This run uses the ASAP7 PDK with modified .lib files. The gates' delay, capacitance and power values were changed, so the results differ from those of the original ASAP7. The other PDK files (.lef, .gds, wire RC) are unchanged.

`src/rtl/uart_apb_pkg.sv`:
```
// Shared types and constants for the UART APB requester and its command sources.
package uart_apb_pkg;

  // APB bus geometry
  localparam int APB_AW = 32;
  localparam int APB_DW = 32;
  localparam int APB_SW = 4;

  // uart_top register map (byte offsets)
  localparam logic [APB_AW-1:0] UART_REG_DATA   = 32'h0000_0000;
  localparam logic [APB_AW-1:0] UART_REG_CTRL   = 32'h0000_0004;
  localparam logic [APB_AW-1:0] UART_REG_STATUS = 32'h0000_0008;
  localparam logic [APB_AW-1:0] UART_REG_BAUD   = 32'h0000_000C;

  // Requester FSM states
  typedef enum logic [1:0] {
    S_IDLE   = 2'd0,
    S_SETUP  = 2'd1,
    S_ACCESS = 2'd2,
    S_RESP   = 2'd3
  } apb_state_e;

endpackage

```
`src/rtl/uart_apb_wait_cnt.sv`:
```
// Saturating ACCESS-phase wait counter; o_hit flags that the timeout limit is reached.
module uart_apb_wait_cnt #(
  parameter int TIMEOUT_CYCLES = 16,
  parameter int CNT_W          = 8
) (
  input  logic i_clk,
  input  logic i_rst,
  input  logic i_clr,
  input  logic i_en,
  output logic o_hit
);

  localparam logic [CNT_W-1:0] LP_LIMIT  = CNT_W'(TIMEOUT_CYCLES);
  localparam logic [CNT_W-1:0] LP_MAX    = '1;
  localparam bit               LP_ENABLE = (TIMEOUT_CYCLES != 0);

  logic [CNT_W-1:0] r_cnt;

  // Count enabled cycles, clear on request, hold at all-ones instead of wrapping
  always_ff @(posedge i_clk) begin
    if (i_rst || i_clr) begin
      r_cnt <= '0;
    end else if (i_en && (r_cnt != LP_MAX)) begin
      r_cnt <= r_cnt + CNT_W'(1);
    end
  end

  // A zero limit means the timeout is disabled
  assign o_hit = LP_ENABLE && (r_cnt == LP_LIMIT);

endmodule

```
`src/rtl/uart_apb_master.sv`:
```
// APB4 requester: one register transfer per command, response with read data,
// slave error and timeout status. All outputs come straight from registers.
module uart_apb_master
  import uart_apb_pkg::*;
#(
  parameter int TIMEOUT_CYCLES = 16,
  parameter int CNT_W          = 8
) (
  input  logic              pclk,
  input  logic              preset,
  // command channel
  input  logic              cmd_valid,
  output logic              cmd_ready,
  input  logic              cmd_write,
  input  logic [APB_AW-1:0] cmd_addr,
  input  logic [APB_DW-1:0] cmd_wdata,
  input  logic [APB_SW-1:0] cmd_strb,
  // response channel
  output logic              rsp_valid,
  input  logic              rsp_ready,
  output logic [APB_DW-1:0] rsp_rdata,
  output logic              rsp_slverr,
  output logic              rsp_timeout,
  // APB requester port
  output logic              psel,
  output logic              penable,
  output logic              pwrite,
  output logic [APB_AW-1:0] paddr,
  output logic [APB_DW-1:0] pwdata,
  output logic [APB_SW-1:0] pstrb,
  input  logic [APB_DW-1:0] prdata,
  input  logic              pready,
  input  logic              pslverr
);

  apb_state_e        r_state;
  logic              r_cmd_ready;
  logic              r_rsp_valid;
  logic [APB_DW-1:0] r_rsp_rdata;
  logic              r_rsp_slverr;
  logic              r_rsp_timeout;
  logic              r_psel;
  logic              r_penable;
  logic              r_pwrite;
  logic [APB_AW-1:0] r_paddr;
  logic [APB_DW-1:0] r_pwdata;
  logic [APB_SW-1:0] r_pstrb;

  logic w_accept;
  logic w_in_access;
  logic w_timeout_hit;

  assign w_accept    = (r_state == S_IDLE) && r_cmd_ready && cmd_valid;
  assign w_in_access = (r_state == S_ACCESS);

  uart_apb_wait_cnt #(
    .TIMEOUT_CYCLES (TIMEOUT_CYCLES),
    .CNT_W          (CNT_W)
  ) u_wait_cnt (
    .i_clk (pclk),
    .i_rst (preset),
    .i_clr (w_accept),
    .i_en  (w_in_access),
    .o_hit (w_timeout_hit)
  );

  // Transfer FSM with all outputs registered; reset drops any in-flight transfer
  always_ff @(posedge pclk) begin
    if (preset) begin
      r_state       <= S_IDLE;
      r_cmd_ready   <= 1'b0;
      r_rsp_valid   <= 1'b0;
      r_rsp_rdata   <= '0;
      r_rsp_slverr  <= 1'b0;
      r_rsp_timeout <= 1'b0;
      r_psel        <= 1'b0;
      r_penable     <= 1'b0;
      r_pwrite      <= 1'b0;
      r_paddr       <= '0;
      r_pwdata      <= '0;
      r_pstrb       <= '0;
    end else begin
      unique case (r_state)
        S_IDLE: begin
          if (w_accept) begin
            // Reads never carry data or strobes onto the bus
            r_cmd_ready <= 1'b0;
            r_psel      <= 1'b1;
            r_penable   <= 1'b0;
            r_pwrite    <= cmd_write;
            r_paddr     <= cmd_addr;
            r_pwdata    <= cmd_write ? cmd_wdata : '0;
            r_pstrb     <= cmd_write ? cmd_strb : '0;
            r_state     <= S_SETUP;
          end else begin
            r_cmd_ready <= 1'b1;
          end
        end
        S_SETUP: begin
          r_penable <= 1'b1;
          r_state   <= S_ACCESS;
        end
        S_ACCESS: begin
          // pready wins over a timeout landing in the same cycle
          if (pready || w_timeout_hit) begin
            r_rsp_valid   <= 1'b1;
            r_rsp_rdata   <= (pready && !r_pwrite) ? prdata : '0;
            r_rsp_slverr  <= pready ? pslverr : 1'b0;
            r_rsp_timeout <= !pready;
            r_psel        <= 1'b0;
            r_penable     <= 1'b0;
            r_pwrite      <= 1'b0;
            r_paddr       <= '0;
            r_pwdata      <= '0;
            r_pstrb       <= '0;
            r_state       <= S_RESP;
          end
        end
        S_RESP: begin
          if (rsp_ready) begin
            r_rsp_valid   <= 1'b0;
            r_rsp_rdata   <= '0;
            r_rsp_slverr  <= 1'b0;
            r_rsp_timeout <= 1'b0;
            r_cmd_ready   <= 1'b1;
            r_state       <= S_IDLE;
          end
        end
        default: begin
          r_state <= S_IDLE;
        end
      endcase
    end
  end

  assign cmd_ready   = r_cmd_ready;
  assign rsp_valid   = r_rsp_valid;
  assign rsp_rdata   = r_rsp_rdata;
  assign rsp_slverr  = r_rsp_slverr;
  assign rsp_timeout = r_rsp_timeout;
  assign psel        = r_psel;
  assign penable     = r_penable;
  assign pwrite      = r_pwrite;
  assign paddr       = r_paddr;
  assign pwdata      = r_pwdata;
  assign pstrb       = r_pstrb;

endmodule

```
`config.mk`:
```
export PLATFORM = asap7
export DESIGN_NAME = uart_apb_master
export DESIGN_NICKNAME = d
export VERILOG_FILES = /design/src/rtl/uart_apb_pkg.sv /design/src/rtl/uart_apb_wait_cnt.sv /design/src/rtl/uart_apb_master.sv
export SDC_FILE = /design/constraint.sdc
export NUM_CORES = 1
export LEC_CHECK = 0
export BUFFER_PORTS_ARGS = -buffer_cell BUFx2_ASAP7_75t_R
export CORE_ASPECT_RATIO = 1.25
export CORE_MARGIN = 1.5
export CORE_UTILIZATION = 50
export CORNER = TC
export CTS_CLUSTER_SIZE = 10
export DETAILED_ROUTE_END_ITERATION = 8
export HOLD_SLACK_MARGIN = 2.0
export PLACE_DENSITY_LB_ADDON = 0.3
export SETUP_SLACK_MARGIN = 50.0
export SYNTH_ARGS = -nofsm -noshare
export SYNTH_HDL_FRONTEND = slang
export SYNTH_SLANG_ARGS = --single-unit
export TC_NLDM_LIB_FILES = /design/modified/asap7sc7p5t_AO_RVT_TT_nldm_211120.lib /design/modified/asap7sc7p5t_INVBUF_RVT_TT_nldm_220122.lib /design/modified/asap7sc7p5t_OA_RVT_TT_nldm_211120.lib /design/modified/asap7sc7p5t_SIMPLE_RVT_TT_nldm_211120.lib /design/modified/asap7sc7p5t_SEQ_RVT_TT_nldm_220123.lib
```
`constraint.sdc`:
```
# times in ps, capacitances in fF
create_clock -name pclk -period 300 [get_ports pclk]
set_input_delay 30 -clock pclk [delete_from_list [all_inputs] [get_ports pclk]]
set_output_delay 30 -clock pclk [all_outputs]
set_load 2 [all_outputs]
```
`asap7_excerpts/config.mk`:
```
# From asap7/config.mk (excerpt)
# The design's config.mk overrides what is set with ?=.
export DONT_USE_CELLS          = *x1p*_ASAP7* *xp*_ASAP7*
export DONT_USE_CELLS          += SDF* ICG*
export PLACE_DENSITY ?= 0.60
export MIN_ROUTING_LAYER       ?= M2
export MIN_CLK_ROUTING_LAYER   ?= M4
export MAX_ROUTING_LAYER       ?= M7
```
`asap7_excerpts/tech.lef`:
```
# From asap7/lef/asap7_tech_1x_201209.lef (excerpt)
LAYER M2
  TYPE ROUTING ;
  DIRECTION HORIZONTAL ;
  WIDTH 0.018 ;
  PITCH 0.045 0.036 ;
END M2
LAYER M3
  TYPE ROUTING ;
  DIRECTION VERTICAL ;
  PITCH 0.036 ;
  WIDTH 0.018 ;
END M3
LAYER M4
  TYPE ROUTING ;
  DIRECTION HORIZONTAL ;
  PITCH 0.048 ;
  WIDTH 0.024 ;
END M4
LAYER M5
  TYPE ROUTING ;
  DIRECTION VERTICAL ;
  PITCH 0.048 ;
  WIDTH 0.024 ;
END M5
LAYER M6
  TYPE ROUTING ;
  DIRECTION HORIZONTAL ;
  PITCH 0.064 ;
  WIDTH 0.032 ;
END M6
LAYER M7
  TYPE ROUTING ;
  DIRECTION VERTICAL ;
  PITCH 0.064 ;
  WIDTH 0.032 ;
  TYPE ROUTING ;
  DIRECTION VERTICAL ;
END M7
# From asap7/lef/asap7sc7p5t_28_R_1x_220121a.lef (excerpt)
SITE asap7sc7p5t
  CLASS CORE ;
  SIZE 0.054 BY 0.270 ;
END asap7sc7p5t
```
`asap7_excerpts/setRC.tcl`:
```
# From asap7/setRC.tcl (excerpt)
# Resistance in kohm and capacitance in fF, per um of wire. Final timing uses extracted values instead.
set_layer_rc -layer M2 -resistance 4.62311E-02 -capacitance 1.84542E-01
set_layer_rc -layer M3 -resistance 3.63251E-02 -capacitance 1.53955E-01
set_layer_rc -layer M4 -resistance 2.03083E-02 -capacitance 1.89434E-01
set_layer_rc -layer M5 -resistance 1.93005E-02 -capacitance 1.71593E-01
set_layer_rc -layer M6 -resistance 1.18619E-02 -capacitance 1.76146E-01
set_layer_rc -layer M7 -resistance 1.25311E-02 -capacitance 1.47030E-01
set_wire_rc -signal -resistance 3.23151E-02 -capacitance 1.73323E-01
set_wire_rc -clock -resistance 5.13971E-02 -capacitance 1.44549E-01
```
`asap7_excerpts/modified/cells.lib`:
```
/* Modified .lib (not the original ASAP7 values) */
/* An excerpt, not the whole library; the values are the modified ones that the flow read. Cells:
   for some kinds of gate, the type with the most total area after synthesis of the first run. It
   also covers part of the worst setup path after synthesis of the first run. Some of that path's
   arcs have their delay table, with only the index points near the path's slews and loads. Where
   several tables fit an arc's edges, the slowest sets its delay; tables that set no delay on this
   path are left out. Further tables are examples, with their first few index points only. All files
   have the units and conditions of the first. Other cells, attributes and tables are omitted. */
/* /design/modified/asap7sc7p5t_AO_RVT_TT_nldm_211120.lib (modified) */
library (asap7sc7p5t_AO_RVT_TT_nldm_211120) {
  delay_model : table_lookup;
  capacitive_load_unit (1,ff);
  leakage_power_unit : "1pW";
  time_unit : "1ps";
  voltage_unit : "1V";
  nom_voltage : 0.7;
  lu_table_template (delay_template_7x7_x1) {
    variable_1 : input_net_transition;
    variable_2 : total_output_net_capacitance;
  }
  power_lut_template (power_template_7x7_x1) {
    variable_1 : input_transition_time;
    variable_2 : total_output_net_capacitance;
  }
  cell (AO21x2_ASAP7_75t_R) {
    area : 0.10206;
    pin (Y) {
      direction : output;
      function : "(A1 * A2) + (B)";
      max_capacitance : 92.16;
      timing () {
        related_pin : "B";
        timing_sense : positive_unate;
        timing_type : combinational;
        when : "(!A1 * A2)";
        cell_rise (delay_template_7x7_x1) {
          index_1 ("5, 10");
          index_2 ("1.44, 2.88");
          values ( \
            "16.2581, 19.6679", \
            "18.1453, 21.5715" \
          );
        }
      }
    }
    pin (A1) {
      direction : input;
      capacitance : 0.600846;
    }
    pin (A2) {
      direction : input;
      capacitance : 0.617544;
    }
    pin (B) {
      direction : input;
      capacitance : 0.618242;
    }
  }
  cell (AO22x2_ASAP7_75t_R) {
    area : 0.1458;
    leakage_power () {
      value : 98.7735;
    }
    pin (Y) {
      direction : output;
      function : "(A1 * A2) + (B1 * B2)";
      max_capacitance : 92.16;
      internal_power () {
        related_pin : "B2";
        when : "(!A1 * !A2 * B1)";
        rise_power (power_template_7x7_x1) {
          index_1 ("5, 10");
          index_2 ("1.44, 2.88, 5.76");
          values ( \
            "0.149942, 0.15727, 0.164655", \
            "0.146445, 0.153276, 0.160734" \
          );
        }
      }
    }
    pin (A1) {
      direction : input;
      capacitance : 0.55101;
    }
    pin (A2) {
      direction : input;
      capacitance : 0.603372;
    }
    pin (B1) {
      direction : input;
      capacitance : 0.589798;
    }
    pin (B2) {
      direction : input;
      capacitance : 0.631682;
    }
  }
}
/* /design/modified/asap7sc7p5t_INVBUF_RVT_TT_nldm_220122.lib (modified) */
library (asap7sc7p5t_INVBUF_RVT_TT_nldm_211120) {
  lu_table_template (delay_template_7x7_x1) {
    variable_1 : input_net_transition;
    variable_2 : total_output_net_capacitance;
  }
  power_lut_template (power_template_7x7_x1) {
    variable_1 : input_transition_time;
    variable_2 : total_output_net_capacitance;
  }
  cell (BUFx12f_ASAP7_75t_R) {
    area : 0.26244;
    pin (Y) {
      direction : output;
      function : "A";
      max_capacitance : 368.64;
      timing () {
        related_pin : "A";
        timing_sense : positive_unate;
        timing_type : combinational;
        cell_rise (delay_template_7x7_x1) {
          index_1 ("10, 20");
          index_2 ("5.76, 11.52");
          values ( \
            "16.6218, 19.1561", \
            "19.7901, 22.3122" \
          );
        }
      }
    }
    pin (A) {
      direction : input;
      capacitance : 2.08516;
    }
  }
  cell (BUFx2_ASAP7_75t_R) {
    area : 0.0729;
    leakage_power () {
      value : 66.8487;
    }
    pin (Y) {
      direction : output;
      function : "A";
      max_capacitance : 92.16;
    }
    pin (A) {
      direction : input;
      capacitance : 0.475508;
    }
  }
  cell (INVx1_ASAP7_75t_R) {
    area : 0.04374;
    leakage_power () {
      value : 28.6489;
    }
    pin (Y) {
      direction : output;
      function : "!A";
      max_capacitance : 46.08;
      timing () {
        related_pin : "A";
        timing_sense : negative_unate;
        timing_type : combinational;
        cell_rise (delay_template_7x7_x1) {
          index_1 ("5, 10");
          index_2 ("0.72, 1.44, 2.88");
          values ( \
            "4.62779, 6.59364, 10.4356", \
            "5.82857, 7.78265, 11.5996" \
          );
        }
      }
      internal_power () {
        related_pin : "A";
        rise_power (power_template_7x7_x1) {
          index_1 ("5, 10");
          index_2 ("0.72, 1.44, 2.88");
          values ( \
            "0.133734, 0.137233, 0.139597", \
            "0.127861, 0.131162, 0.132173" \
          );
        }
      }
    }
    pin (A) {
      direction : input;
      capacitance : 0.626127;
    }
  }
}
/* /design/modified/asap7sc7p5t_OA_RVT_TT_nldm_211120.lib (modified) */
library (asap7sc7p5t_OA_RVT_TT_nldm_211120) {
  lu_table_template (delay_template_7x7_x1) {
    variable_1 : input_net_transition;
    variable_2 : total_output_net_capacitance;
  }
  cell (OA211x2_ASAP7_75t_R) {
    area : 0.11664;
    leakage_power () {
      value : 68.1318;
    }
    pin (Y) {
      direction : output;
      function : "(A1 * B * C) + (A2 * B * C)";
      max_capacitance : 92.16;
      timing () {
        related_pin : "A1";
        timing_sense : positive_unate;
        timing_type : combinational;
        cell_rise (delay_template_7x7_x1) {
          index_1 ("10, 20");
          index_2 ("1.44, 2.88");
          values ( \
            "21.6811, 24.9602", \
            "24.1022, 27.3695" \
          );
        }
      }
    }
    pin (A1) {
      direction : input;
      capacitance : 0.678448;
    }
    pin (A2) {
      direction : input;
      capacitance : 0.718502;
    }
    pin (B) {
      direction : input;
      capacitance : 0.547399;
    }
    pin (C) {
      direction : input;
      capacitance : 0.562191;
    }
  }
}
/* /design/modified/asap7sc7p5t_SIMPLE_RVT_TT_nldm_211120.lib (modified) */
library (asap7sc7p5t_SIMPLE_RVT_TT_nldm_211120) {
  lu_table_template (delay_template_7x7_x1) {
    variable_1 : input_net_transition;
    variable_2 : total_output_net_capacitance;
  }
  cell (AND3x1_ASAP7_75t_R) {
    area : 0.08748;
    leakage_power () {
      value : 60.456;
    }
    pin (Y) {
      direction : output;
      function : "(A * B * C)";
      max_capacitance : 46.08;
    }
    pin (A) {
      direction : input;
      capacitance : 0.524882;
    }
    pin (B) {
      direction : input;
      capacitance : 0.492183;
    }
    pin (C) {
      direction : input;
      capacitance : 0.491538;
    }
  }
  cell (AND4x1_ASAP7_75t_R) {
    area : 0.10206;
    pin (Y) {
      direction : output;
      function : "(A * B * C * D)";
      max_capacitance : 46.08;
      timing () {
        related_pin : "B";
        timing_sense : positive_unate;
        timing_type : combinational;
        cell_rise (delay_template_7x7_x1) {
          index_1 ("10, 20, 40");
          index_2 ("0.72, 1.44");
          values ( \
            "19.1825, 21.9248", \
            "20.6223, 23.358", \
            "23.5194, 26.2873" \
          );
        }
      }
    }
    pin (A) {
      direction : input;
      capacitance : 0.529212;
    }
    pin (B) {
      direction : input;
      capacitance : 0.491744;
    }
    pin (C) {
      direction : input;
      capacitance : 0.488881;
    }
    pin (D) {
      direction : input;
      capacitance : 0.505323;
    }
  }
  cell (NAND2x1_ASAP7_75t_R) {
    area : 0.08748;
    leakage_power () {
      value : 49.2672;
    }
    pin (Y) {
      direction : output;
      function : "(!A) + (!B)";
      max_capacitance : 46.08;
      timing () {
        related_pin : "A";
        timing_sense : negative_unate;
        timing_type : combinational;
        cell_rise (delay_template_7x7_x1) {
          index_1 ("5, 10, 20");
          index_2 ("0.72, 1.44");
          values ( \
            "8.19791, 10.5396", \
            "9.55307, 11.9717", \
            "12.4431, 14.8161" \
          );
        }
      }
    }
    pin (A) {
      direction : input;
      capacitance : 1.27734;
    }
    pin (B) {
      direction : input;
      capacitance : 1.27753;
    }
  }
  cell (NOR2x1_ASAP7_75t_R) {
    area : 0.08748;
    leakage_power () {
      value : 54.1614;
    }
    pin (Y) {
      direction : output;
      function : "(!A * !B)";
      max_capacitance : 46.08;
      timing () {
        related_pin : "A";
        timing_sense : negative_unate;
        timing_type : combinational;
        cell_rise (delay_template_7x7_x1) {
          index_1 ("5, 10");
          index_2 ("0.72, 1.44, 2.88");
          values ( \
            "9.02126, 11.7484, 17.1208", \
            "10.4828, 13.2314, 18.6318" \
          );
        }
      }
    }
    pin (A) {
      direction : input;
      capacitance : 1.29175;
    }
    pin (B) {
      direction : input;
      capacitance : 1.31216;
    }
  }
  cell (OR3x1_ASAP7_75t_R) {
    area : 0.08748;
    leakage_power () {
      value : 45.4418;
    }
    pin (Y) {
      direction : output;
      function : "(A) + (B) + (C)";
      max_capacitance : 46.08;
      timing () {
        related_pin : "A";
        timing_sense : positive_unate;
        timing_type : combinational;
        cell_rise (delay_template_7x7_x1) {
          index_1 ("5, 10, 20");
          index_2 ("0.72, 1.44");
          values ( \
            "11.8412, 14.5648", \
            "13.3326, 16.0511", \
            "15.8913, 18.6164" \
          );
        }
      }
    }
    pin (A) {
      direction : input;
      capacitance : 0.591509;
    }
    pin (B) {
      direction : input;
      capacitance : 0.553062;
    }
    pin (C) {
      direction : input;
      capacitance : 0.553348;
    }
  }
  cell (XNOR2x2_ASAP7_75t_R) {
    area : 0.16038;
    leakage_power () {
      value : 120.634;
    }
    pin (Y) {
      direction : output;
      function : "(A * B) + (!A * !B)";
      max_capacitance : 92.16;
      timing () {
        related_pin : "A";
        timing_sense : positive_unate;
        timing_type : combinational;
        when : "B";
        cell_rise (delay_template_7x7_x1) {
          index_1 ("5, 10");
          index_2 ("1.44, 2.88");
          values ( \
            "15.8643, 18.5416", \
            "16.7008, 19.3777" \
          );
        }
      }
    }
    pin (A) {
      direction : input;
      capacitance : 1.04074;
    }
    pin (B) {
      direction : input;
      capacitance : 1.00617;
    }
  }
}
/* /design/modified/asap7sc7p5t_SEQ_RVT_TT_nldm_220123.lib (modified) */
library (asap7sc7p5t_SEQ_RVT_TT_nldm_220123) {
  lu_table_template (delay_template_7x7) {
    variable_1 : input_net_transition;
    variable_2 : total_output_net_capacitance;
  }
  power_lut_template (passive_power_template_7x1) {
    variable_1 : input_transition_time;
  }
  cell (DFFHQNx1_ASAP7_75t_R) {
    area : 0.2916;
    leakage_power () {
      value : 119.463;
    }
    pin (QN) {
      direction : output;
      function : "IQN";
      max_capacitance : 46.08;
      timing () {
        related_pin : "CLK";
        timing_sense : non_unate;
        timing_type : rising_edge;
        cell_rise (delay_template_7x7) {
          index_1 ("5, 10, 20");
          index_2 ("1.44, 2.88, 5.76");
          values ( \
            "43.9947, 50.7407, 62.0521", \
            "45.4662, 52.2136, 63.5236", \
            "48.237, 54.9836, 66.2945" \
          );
        }
      }
    }
    pin (CLK) {
      direction : input;
      capacitance : 0.655136;
      internal_power () {
        when : "(!D * !QN)";
        fall_power (passive_power_template_7x1) {
          index_1 ("5, 10");
          values ( \
            "0.671389, 0.667374" \
          );
        }
      }
    }
    pin (D) {
      direction : input;
      capacitance : 0.771174;
    }
    ff (IQN,IQNN) {
      clocked_on : "CLK";
      next_state : "!D";
    }
  }
}
```
Results with the modified .lib:
The excerpt's cells in the synthesized netlist of the first run --
Cells by type:
- DFFHQNx1 | count 117, area of all instances 34.117 µm²
- INVx1 | count 117, area of all instances 5.118 µm²
- AO22x2 | count 30, area of all instances 4.374 µm²
- AND3x1 | count 45, area of all instances 3.937 µm²
- NOR2x1 | count 41, area of all instances 3.587 µm²
- AO21x2 | count 20, area of all instances 2.041 µm²
- BUFx2 | count 24, area of all instances 1.750 µm²
- BUFx12f | count 3, area of all instances 0.787 µm²
- OA211x2 | count 5, area of all instances 0.583 µm²
- OR3x1 | count 6, area of all instances 0.525 µm²
- XNOR2x2 | count 2, area of all instances 0.321 µm²
- NAND2x1 | count 3, area of all instances 0.262 µm²
- AND4x1 | count 1, area of all instances 0.102 µm²
- types not in the excerpt (16) | count 92, area of all instances 10.148 µm²
- all cells | count 506, area of all instances 67.651 µm²

Cell delays on the worst setup path before layout of the first run --
Ideal clock, no wire load.
Start of the path: path type register to register, launch clock arrival 0.0 ps
Arcs:
- DFFHQNx1 | timing arc CLK->QN, edge in and out rise->rise, input slew 0.0 ps, output load 3.27 fF, arc delay 50.8 ps, output arrival 50.8 ps
- AND4x1 | timing arc B->Y, edge in and out rise->rise, input slew 34.3 ps, output load 0.83 fF, arc delay 23.1 ps, output arrival 73.9 ps
- AND5x2 | timing arc E->Y, edge in and out rise->rise, input slew 10.6 ps, output load 4.10 fF, arc delay 31.1 ps, output arrival 105.0 ps
- OA211x2 | timing arc A1->Y, edge in and out rise->rise, input slew 18.6 ps, output load 2.65 fF, arc delay 26.5 ps, output arrival 131.5 ps
- BUFx12f | timing arc A->Y, edge in and out rise->rise, input slew 15.5 ps, output load 8.11 fF, arc delay 19.4 ps, output arrival 150.9 ps
- BUFx12f | timing arc A->Y, edge in and out rise->rise, input slew 11.1 ps, output load 4.92 fF, arc delay 16.6 ps, output arrival 167.5 ps
- AND3x1 | timing arc B->Y, edge in and out rise->rise, input slew 8.6 ps, output load 0.61 fF, arc delay 15.3 ps, output arrival 182.8 ps
- AO21x2 | timing arc B->Y, edge in and out rise->rise, input slew 8.0 ps, output load 0.77 fF, arc delay 15.8 ps, output arrival 198.6 ps
At the end point: arrival time 198.6 ps, required time 283.1 ps, slack 84.5 ps

Results with the modified .lib:
==> results.md, run 1 <==
- Clock transition at the registers of the reported paths: 18 ps
- 1st-pass router iterations: 4
- First-pass GRT wire length: 3181 um
- Worst VDD drop: 10.62 mV
- Nets: 1026
- Core ar.: 131.6 um^2
- Syn Nets: 613
- Crit path from: r_state[0]$_SDFFE_PP0P_
- Place WS: 32.14 ps
- Buf+Inv Stages, Crit Path: 1
- CP arrival: 317 ps
- WL/cell: 2.181 um
- Slowest CP cell: DFFHQNx1
- Final Hold Slack: 6.064 ps
- Setup Fix Bufs, Post-CTS: 0
- Non-Filler Instances: 1026
- Routability cong.: 0.5530
- # diodes: 0
- Drt total wl: 2238 um
- Area Growth Syn to Fin: 56.75%
- Post-Route Utilization: 80.60%
- Post-synth top flop: DFFHQNx1
- Vias/cell: 6.440
- Worst Hold End: rsp_rdata[16]$_SDFFE_PP0P_
- Setup Skew: 4.847 ps
- Port-buffer cells: 213
- Initial Util: 51.42%
- Placed Cells incl. Taps: 785
- Yosys warnings: 1
- Row count: 47
- Max-slew violations: 0
- Total gr overflow: 0
- Die X: 13.40 um
- Worst Path Class, Setup: register to register
- Reg2Reg Depth: 5
- Fin crit period: 251.6 ps
- Post-synth top area share: 50.43%
- Fin. Hold Viols: 0
- Num CTS Buffers: 17
- Endpoints failing setup: 0
- CTS tree: built
- Least-Margin Pin Slew: 140.3 ps
- FMAX: 3975 MHz
- Setup TNS: 0 ps
- Crit path max fanout: 18
- Fillers: 496
- Count of different cell masters after synthesis: 29
- Hold_sp: prdata[16]
- Root buffer cell: BUFx4
- Max_cap viols: 0
- Post-synthesis sequential area ratio: 50.43%
- R2r endpoint: rsp_rdata[31]$_SDFFE_PP0P_
- Req. time, crit path: 365 ps
- Die Area: 214.5 um^2
- Area of the mapped netlist: 67.65 um^2
- Ratio of final minimum period to clock period: 83.87%
- Syn avg cell area: 0.1337 um^2
- Vias in the first global route: 6240
- Register area: 34.12 um^2
- Multi-input gate area: 24.96 um^2
- H-tree levels: 4
- Relative slew margins: 56.16%
- Worst Hold Path Cells: 4
- CP top delay family: compound AO/OA/AOI/OAI gates
- DR WL M3: 1158 um
- R2R Path Start: r_state[0]$_SDFFE_PP0P_
- Ys async rst share: 0%
- # DRC: 0
- CP endpoint kind: register
- # IOs: 214
- Clock sink total: 117
- DRT iter0 DRCs: 122
- Synthesized flop and latch total: 117
- Fin worst setup slack: 48.40 ps
- Pleak: 51.90 nW
- Cell Pwr Density: 15510 mW/mm^2
- Synth area leaders: DFFHQNx1 (50%), INVx1 (7.6%), AO22x2 (6.5%)
- Skew-Pair Late Insertion Delay: 78 ps
- Largest net degree at the start of global routing: 48
- Worst min path class: input pin to register
- Total track usage: 11.61%
- Vias post-DR: 6607
- CTS max path bufs: 2
- Post-route ant nets: 0
- Synth top cells by count: DFFHQNx1 (117), INVx1 (117), AND3x1 (45)
- Detailed Place HPWL: 1276 um
- Share of layout cells above drive strength 1: 57.40%
- RSZ-0062 raised after global routing: true
- Crit-path max cell delay: 63 ps
- Critical-path cell list: INVx1 -> OR3x2 -> OA211x2 -> NOR2x2 -> AO22x1
- Cell count after synthesis: 506
- Wire length on M4: 267 um
- Synth area leader: DFFHQNx1
- Flop2flop setup slack: 48 ps
- Run status: finished clean
- Overall die height: 16.00 um
- Crit path launch type: register
- WL M2: 680 um
[state kept, by name (all words and copies together), names as in the netlist, 2 cells and up]
signal,count
u_wait_cnt.r_cnt,8
pwdata,32
paddr,32
rsp_rdata,32
pstrb,4
r_state,2
[worst max path at each step]
| stage | end | slack, ps | cells past startpoint |
|---|---|---|---|
| after floorplan | pwdata[12]$_SDFFE_PP0P_ | 85 | 7 |
| after global placement | rsp_rdata[31]$_SDFFE_PP0P_ | 37 | 5 |
| after detailed placement | rsp_rdata[31]$_SDFFE_PP0P_ | 32 | 5 |
| after CTS | rsp_timeout$_SDFFE_PP0P_ | 54 | 5 |
| after global routing | rsp_rdata[31]$_SDFFE_PP0P_ | 42 | 5 |
| final | rsp_rdata[31]$_SDFFE_PP0P_ | 48 | 5 |
[layout by cell type, fill, tap and decap left out, drive strengths merged]
cell type,count
CKINVDC,10
NOR2,43
XNOR2,2
OR3,7
OR4,3
AND5,1
AO22,32
NAND2,3
OAI21,3
DFFHQN,117
BUF,447
AND4,1
AND2,8
XOR2,1
AO32,34
OA211,5
INV,121
AO21,41
AND3,45
AOI21,3
AOI211,1
OR5,1
OA21,3
[cell families (layout without fill, tap and decap cells)]
| family | after synthesis | after routing | synth area share (%) |
|---|---|---|---|
| and+or+nand+nor | 111 | 112 | 14.89 |
| xor gates and xnor gates | 3 | 3 | 0.7112 |
| DFF | 117 | 117 | 50.43 |
| buffers and inverters | 153 | 578 | 12.91 |
| AOI/OAI and AO/OA | 122 | 122 | 21.06 |
[tightest hold or removal path, delay by kind of cell]
kind                   cells  cell delay [ps]
AOI/OAI and AO/OA          1               19
buffers and inverters      3               48
[per-stage QoR]
step / power [W] / cell area [um^2]
global route: 0.001679 / 106.0
floorplan: 0.001002 / 67.65
detailed placement: 0.001062 / 83.24
CTS: 0.001628 / 102.8
global placement: 0.001056 / 83.24
finish: 0.001645 / 106.0
[power by group]
| part | total, W | internal [W] | switching (W) |
|---|---|---|---|
| Sequential | 0.000688 | 0.000654 | 0.0000341 |
| Clock | 0.000549 | 0.000258 | 0.000291 |
| Combinational | 0.000408 | 0.000170 | 0.000238 |
[repair_timing]
action / in CTS / in global routing
hold buffers: 164 / 44
pin swaps: 0 / 1
endpoints found under the setup margin: 34 / 56
gates resized for setup: 1 / 1
endpoints found under the hold margin: 109 / 28
gates cloned: 1 / 0
[layout make-up]
cell class	count	area share, %
repair buffers	429	29.82
inverters	117	4.826
clock inverters	14	3.575
multi-input cells	237	23.54
flip-flops and latches	117	32.17
clock buffers	18	3.479
well taps	94	2.585
[routing by layer]
layer  up-vias  share of wire (%)  GRT usage, %
M5           0                5.9         4.829
M1        2497                  -             -
M6           0                  0             0
M3         553                 52         25.48
M2        3412                 30         20.96
M7           -                  0             0
M4         145                 12         4.814
No activity file was read; power rests on OpenSTA's default activity.
==> inputs of run 2 (changes only) <==
--- a/config.mk
+++ b/config.mk
@@ -8,7 +8,7 @@
 export BUFFER_PORTS_ARGS = -buffer_cell BUFx2_ASAP7_75t_R
 export CORE_ASPECT_RATIO = 1.25
 export CORE_MARGIN = 1.5
-export CORE_UTILIZATION = 50
+export CORE_UTILIZATION = 45
 export CORNER = TC
 export CTS_CLUSTER_SIZE = 10
 export DETAILED_ROUTE_END_ITERATION = 8
==> constraint.sdc (replaced) <==
# times in ps, capacitances in fF
create_clock -name pclk -period 200 [get_ports pclk]
set_input_delay 20 -clock pclk [delete_from_list [all_inputs] [get_ports pclk]]
set_output_delay 20 -clock pclk [all_outputs]
set_load 2 [all_outputs]
Results with the modified .lib:
==> run 2 against run 1 <==
Against the previous run: highest routed layer unchanged; the run now ends with setup timing unresolved; routed wire length is 41% higher; critical path type unchanged; design area up 23%; non-clock buffer count grew 261; first-iteration DRC count increased by 3.3%; combinational power is 140% higher; maximum frequency grew 8.9%; sequential power increased by 48%.
==> results.md, run 2 (synthesized netlist as in run 1, its figures left out) <==
- Slowest CP cell: DFFHQNx1
- Worst Hold End: pwdata[29]$_SDFFE_PP0P_
- Setup Skew: 8.025 ps (+3.178 ps)
- Most common cell after layout, fill and taps aside: BUFx2
- Fillers: 421 (-15%)
- Least-Margin Pin Slew: 83.21 ps (-57.09 ps)
- Critical-path cell list: INVx1 -> OR3x2 -> BUFx6f -> OAI21x1 -> BUFx6f -> BUFx6f -> AO32x1
- Sequential fraction of design power: 36.8% (-5.0 points)
- Pleak: 75.81 nW (+46%)
- Worst VDD drop: 14.06 mV (+32%)
- Root buffer cell: BUFx4
- Die Area: 233.3 um^2 (+8.8%)
- Worst Hold Path Cells: 5 (+1)
- H-tree levels: 4 (unchanged)
- DR WL M3: 1659 um (+43%)
- Detailed Place HPWL: 1342 um (+5.2%)
- Row count: 50 (+6.4%)
- Combinational power share: 35.3% (+10 points)
- Non-Filler Instances: 1293 (+26%)
- WL/cell: 2.446 um (+12%)
- Fin. Hold Viols: 0 (unchanged)
- 1st-pass router iterations: 4 (unchanged)
- Routability cong.: 0.5545 (+0.27%)
- Worst Path Class, Setup: register to register
- Worst min path class: input pin to register
- Cell Pwr Density: 21410 mW/mm^2 (+38%)
- WL M2: 847 um (+25%)
- Skew-Pair Late Insertion Delay: 82 ps (+4 ps)
- Post-route ant nets: 0 (unchanged)
- Num CTS Buffers: 17 (unchanged)
- CTS tree: built
- Crit path launch type: register
- Run status: complete, but fails checks
- Crit-path max cell delay: 55 ps (-8 ps)
- Place WS: -13.13 ps (-45.27 ps)
- First-pass GRT wire length: 3536 um (+11%)
- Crit path max fanout: 13 (-5)
- Power, Total: 0.002782 W (+69%)
- Drt total wl: 3163 um (+41%)
- Vias/cell: 6.500 (+0.93%)
- Overall die height: 16.71 um (+4.4%)
- CP endpoint kind: register
- # DRC: 0 (unchanged)
- Clock share of power: 27.9% (-5.5 points)
- FMAX: 4328 MHz (+8.9%)
- CTS max path bufs: 2 (unchanged)
- Switching power: 0.0009446 W (+68%)
- Core ar.: 147.3 um^2 (+12%)
- Register area: 34.12 um^2 (unchanged)
- CP arrival: 296 ps (-21 ps)
- Total gr overflow: 0 (unchanged)
- Buf+Inv Stages, Crit Path: 4 (+3)
- Post-Route Utilization: 88.25% (+7.7 points)
- Share of layout cells above drive strength 1: 67.06% (+9.7 points)
- Ratio of final minimum period to clock period: 115.5% (+32 points)
- Nets: 1287 (+25%)
- Endpoints failing setup: 112 (+112)
- Sw Ratio: 33.95% (-0.30 points)
- # IOs: 214 (unchanged)
- Fin worst setup slack: -31.05 ps (-79.45 ps)
- CP top delay family: buffers and inverters
- Hold_sp: cmd_wdata[29]
- Relative slew margins: 74.00% (+18 points)
- Final Hold Slack: 2.188 ps (-3.876 ps)
- Multi-input gate area: 25.21 um^2 (+0.99%)
- Wire length on M4: 405 um (+52%)
- Failing checks: setup timing
- Max-slew violations: 0 (unchanged)
- Vias post-DR: 8404 (+27%)
- Fin crit period: 231.0 ps (-20.55 ps)
- R2r endpoint: paddr[10]$_SDFFE_PP0P_
- Reg2Reg Depth: 7 (+2)
- Vias in the first global route: 7047 (+13%)
- # diodes: 0 (unchanged)
- Clock transition at the registers of the reported paths: 17 ps (about the same)
- Max_cap viols: 0 (unchanged)
- Largest net degree at the start of global routing: 33 (-31%)
- Area Growth Syn to Fin: 92.09%
- DRT iter0 DRCs: 126 (+3.3%)
- Req. time, crit path: 265 ps (-101 ps)
- R2R Path Start: r_state[0]$_SDFFE_PP0P_
- Clock sink total: 117 (unchanged)
- RSZ-0062 raised after global routing: true
- Port-buffer cells: 213 (unchanged)
- Internal power: 0.001837 W (+70%)
- Most frequent cells in the layout: BUFx2 (387), BUFx3 (268), DFFHQNx1 (117)
- Placed Cells incl. Taps: 826 (+5.2%)
- Initial Util: 45.94% (-5.5 points)
- Total track usage: 11.82% (+0.21 points)
- Flop2flop setup slack: -31 ps (-79 ps)
- Die X: 13.97 um (+4.2%)
- CP most frequent cell: BUFx6f
==> run 2: cell count changes in the layout (fill, tap and decap cells not counted), moves of 2 or more <==
cell and change:
CKINVDCx5p33 -4, BUFx2 -34, BUFx3 +264, INVx6 +2, AO22x1 -2, AO22x2 +2
BUFx6f +30, INVx2 +2, INVx4 +4
==> run 2: area by class of cell <==
class	instances	area share (%)
inverters	117	3.949
clock buffers	17	2.592
flip-flops and latches	117	26.25
repair buffers	690	43.66
well taps	100	2.244
multi-input cells	237	19.40
clock inverters	15	1.907
==> run 2: worst min-delay path: stages <==
cell    delay [ps]
BUFx2           15
BUFx2           17
BUFx2           16
AND3x1           9
AO21x1          19
==> run 2: through the flow <==
step | setup TNS [ps] | area, um^2
2_1_floorplan | -668.4 | 67.93
3_3_place_gp | -895.7 | 87.36
3_5_place_dp | -1039 | 87.36
4_1_cts | -1317 | 116.7
5_1_grt | -2681 | 130.0
6_report | -2304 | 130.0
==> run 2: how the worst max path moves through the flow <==
stage	startpoint	end	slack, ps	cells after the start
2_1_floorplan	u_wait_cnt.r_cnt[0]$_SDFFE_PP0P_	pwdata[12]$_SDFFE_PP0P_	-13	7
4_1_cts	r_state[0]$_SDFFE_PP0P_	paddr[24]$_SDFFE_PP0P_	-15	7
3_3_place_gp	r_state[0]$_SDFFE_PP0P_	rsp_rdata[10]$_SDFFE_PP0P_	-12	6
5_1_grt	r_state[0]$_SDFFE_PP0P_	paddr[10]$_SDFFE_PP0P_	-33	7
6_report	r_state[0]$_SDFFE_PP0P_	paddr[10]$_SDFFE_PP0P_	-31	7
3_5_place_dp	r_state[0]$_SDFFE_PP0P_	rsp_rdata[10]$_SDFFE_PP0P_	-13	6
==> run 2: layer usage <==
layer	track usage (%)	vias up	share of wire, %
M4	5.775	218	13
M7	0	-	0
M3	25.97	845	52
M6	0	0	0
M5	4.441	0	7.9
M2	21.00	4322	27
M1	-	3019	-
==> run 2: repair_timing <==
item | CTS | global route
endpoints found under the hold margin | 114 | 90
pin swaps | 13 | 48
cloned | 3 | 5
hold buffers | 190 | 90
endpoints found under the setup margin | 223 | 224
setup buffers | 84 | 63
resized for setup | 123 | 19
==> run 2: power groups by stage <==
stage          sequential, W  combinational, W  clock (W)
6_report             0.00102          0.000982   0.000777
2_1_floorplan        0.00105          0.000460          0
3_5_place_dp         0.00106          0.000607          0
3_3_place_gp         0.00105          0.000602          0
5_1_grt              0.00103           0.00101   0.000793
4_1_cts              0.00102          0.000788   0.000762
==> inputs of run 3 (changes only) <==
--- a/config.mk
+++ b/config.mk
@@ -8,8 +8,9 @@
 export BUFFER_PORTS_ARGS = -buffer_cell BUFx2_ASAP7_75t_R
 export CORE_ASPECT_RATIO = 1.25
 export CORE_MARGIN = 1.5
-export CORE_UTILIZATION = 45
+export CORE_UTILIZATION = 46
 export CORNER = TC
+export CTS_BUF_LIST = BUFx4_ASAP7_75t_R BUFx8_ASAP7_75t_R
 export CTS_CLUSTER_SIZE = 10
 export DETAILED_ROUTE_END_ITERATION = 8
 export HOLD_SLACK_MARGIN = 2.0
Results with the modified .lib:
==> run 3 against run 2 <==
Against the previous run: the flow still finishes with violations (setup timing); critical path type unchanged; design area down 2.2%; clock skew down 2.3 ps; first-iteration DRC count up 17%; clock-buffer cell count unchanged; critical path depth down 1; via count down 2.6%; global-route usage up 0.30 points; routed wire length down 7.4%; hold slack better by 1.4 ps; maximum frequency up 3.0%.
==> results.md, run 3 (synthesized netlist as in run 1, its figures left out) <==
- Vias in the first global route: 7061 (+0.20%)
- Clock share of power: 24.4% (-3.5 points)
- Failing checks: setup timing
- CTS max path bufs: 2 (unchanged)
- Total track usage: 12.12% (+0.30 points)
- Relative slew margins: 76.45% (+2.5 points)
- Crit path max fanout: 22 (+9)
- CTS tree: built
- Fin. Hold Viols: 0 (unchanged)
- Die X: 13.85 um (-0.86%)
- Post-route cell area: 127.0 um^2 (-2.2%)
- Sw Ratio: 33.21% (-0.74 points)
- Cell Pwr Density: 21150 mW/mm^2 (-1.2%)
- Clock sink total: 117 (unchanged)
- Most common cell after layout, fill and taps aside: BUFx2
- Nets: 1264 (-1.8%)
- Worst VDD drop: 11.59 mV (-18%)
- Most frequent cells in the layout: BUFx2 (371), BUFx3 (267), INVx1 (118)
- Vias/cell: 6.454 (-0.70%)
- Port-buffer cells: 213 (unchanged)
- Setup Skew: 5.679 ps (-2.346 ps)
- Routability cong.: 0.5547 (about the same)
- Fin crit period: 224.3 ps (-6.786 ps)
- First-pass GRT wire length: 3577 um (+1.2%)
- Combinational power share: 37.6% (+2.3 points)
- Area Growth Syn to Fin: 87.78%
- DRT iter0 DRCs: 148 (+17%)
- Internal power: 0.001794 W (-2.4%)
- Sequential fraction of design power: 38.0% (+1.2 points)
- # diodes: 0 (unchanged)
- Core ar.: 142.9 um^2 (-3.0%)
- # IOs: 214 (unchanged)
- Fin worst setup slack: -24.26 ps (+6.786 ps)
- Total gr overflow: 0 (unchanged)
- Drt total wl: 2930 um (-7.4%)
- Setup TNS: -1948 ps (+356.1 ps)
- Share of layout cells above drive strength 1: 66.24% (-0.82 points)
- Die Area: 229.3 um^2 (-1.7%)
- Run status: complete, but fails checks
- Least-Margin Pin Slew: 75.36 ps (-7.846 ps)
- Largest net degree at the start of global routing: 32 (-3.0%)
- Worst Path Class, Setup: register to register
- Overall die height: 16.56 um (-0.90%)
- Endpoints failing setup: 112 (unchanged)
- Pleak: 74.09 nW (-2.3%)
- # DRC: 0 (unchanged)
- Detailed Place HPWL: 1357 um (+1.1%)
- Ratio of final minimum period to clock period: 112.1% (-3.4 points)
- H-tree levels: 4 (unchanged)
- Req. time, crit path: 263 ps (-2 ps)
- Num CTS Buffers: 17 (unchanged)
- Row count: 49 (-2.0%)
- Root buffer cell: BUFx4
- Post-route ant nets: 0 (unchanged)
- CP endpoint kind: register
- Vias post-DR: 8184 (-2.6%)
- WL/cell: 2.311 um (-5.5%)
- Post-DP Area: 87.19 um^2 (-0.20%)
- Max-slew violations: 0 (unchanged)
- Crit path launch type: register
- Max_cap viols: 0 (unchanged)
- Clock transition at the registers of the reported paths: 17 ps (about the same)
- CP arrival: 287 ps (-9 ps)
- FMAX: 4459 MHz (+3.0%)
- Switching power: 0.0008920 W (-5.6%)
- 1st-pass router iterations: 4 (unchanged)
- Worst min path class: input pin to register
- Initial Util: 47.35% (+1.4 points)
- Skew-Pair Late Insertion Delay: 75 ps (-7 ps)
- RSZ-0062 raised after global routing: true
==> run 3: cell type report <==
cell class	instances	area, um^2
Clock buffer	17	2.901
Clock inverter	15	1.575
Fill cell	432	15.85
Inverter	117	5.132
Multi-Input combinational cell	236	25.12
Sequential cell	117	34.12
Tap cell	98	2.858
Timing Repair Buffer	668	55.33
==> run 3: what timing repair did <==
action	CTS	global route
pin swaps	24	15
resized for setup	129	19
endpoints found under the setup margin	223	224
setup buffers	81	57
gates cloned	4	3
hold buffers	190	75
hold endpoints to repair	114	74
==> run 3: metal layers <==
layer  GRT usage, %  vias to the layer above  wire length [um]
M1                -                     2972                 -
M2            22.06                     4235               831
M3            26.39                      811              1561
M4            5.701                      166               377
M5            4.500                        0               159
M6                0                        0                 0
M7                0                        -                 0
==> run 3: worst paths after layout <==
check                     startpoint                    endpoint  slack (ps)  cells after the start
max          r_state[0]$_SDFFE_PP0P_  rsp_rdata[26]$_SDFFE_PP0P_         -24                      6
min                       prdata[25]  rsp_rdata[25]$_SDFFE_PP0P_           4                      4
max reg2reg  r_state[0]$_SDFFE_PP0P_  rsp_rdata[26]$_SDFFE_PP0P_         -24                      6
min reg2reg    paddr[0]$_SDFFE_PP0P_       paddr[0]$_SDFFE_PP0P_          61                      2
==> run 3: power groups by stage <==
stage                     sequential, W  combinational, W  clock (W)
after floorplan                 0.00105          0.000460          0
after global placement          0.00105          0.000603          0
after detailed placement        0.00105          0.000612          0
after CTS                       0.00102          0.000831   0.000645
after global routing            0.00102           0.00104   0.000675
final                           0.00102           0.00101   0.000656
==> run 3: through the flow <==
step	hold WS (ps)	std cells	power [W]	setup slack (ps)	util (%)
after global placement	45.82	826	0.001656	-13.37	61.02
after global routing	0.1258	1268	0.002737	-27.23	88.91
after CTS	-22.90	1133	0.002491	-18.22	80.66
after floorplan	29.21	506	0.001510	-13.38	-
after detailed placement	46.00	826	0.001667	-15.94	61.02
final	3.615	1268	0.002686	-24.26	88.91
==> run 3: critical path, cell delays in order (launching register included) <==
cell	delay, ps
DFFHQNx1	50
BUFx3	23
OR3x1	29
OA211x2	34
NOR2x2	17
BUFx12f	25
AO22x2	29
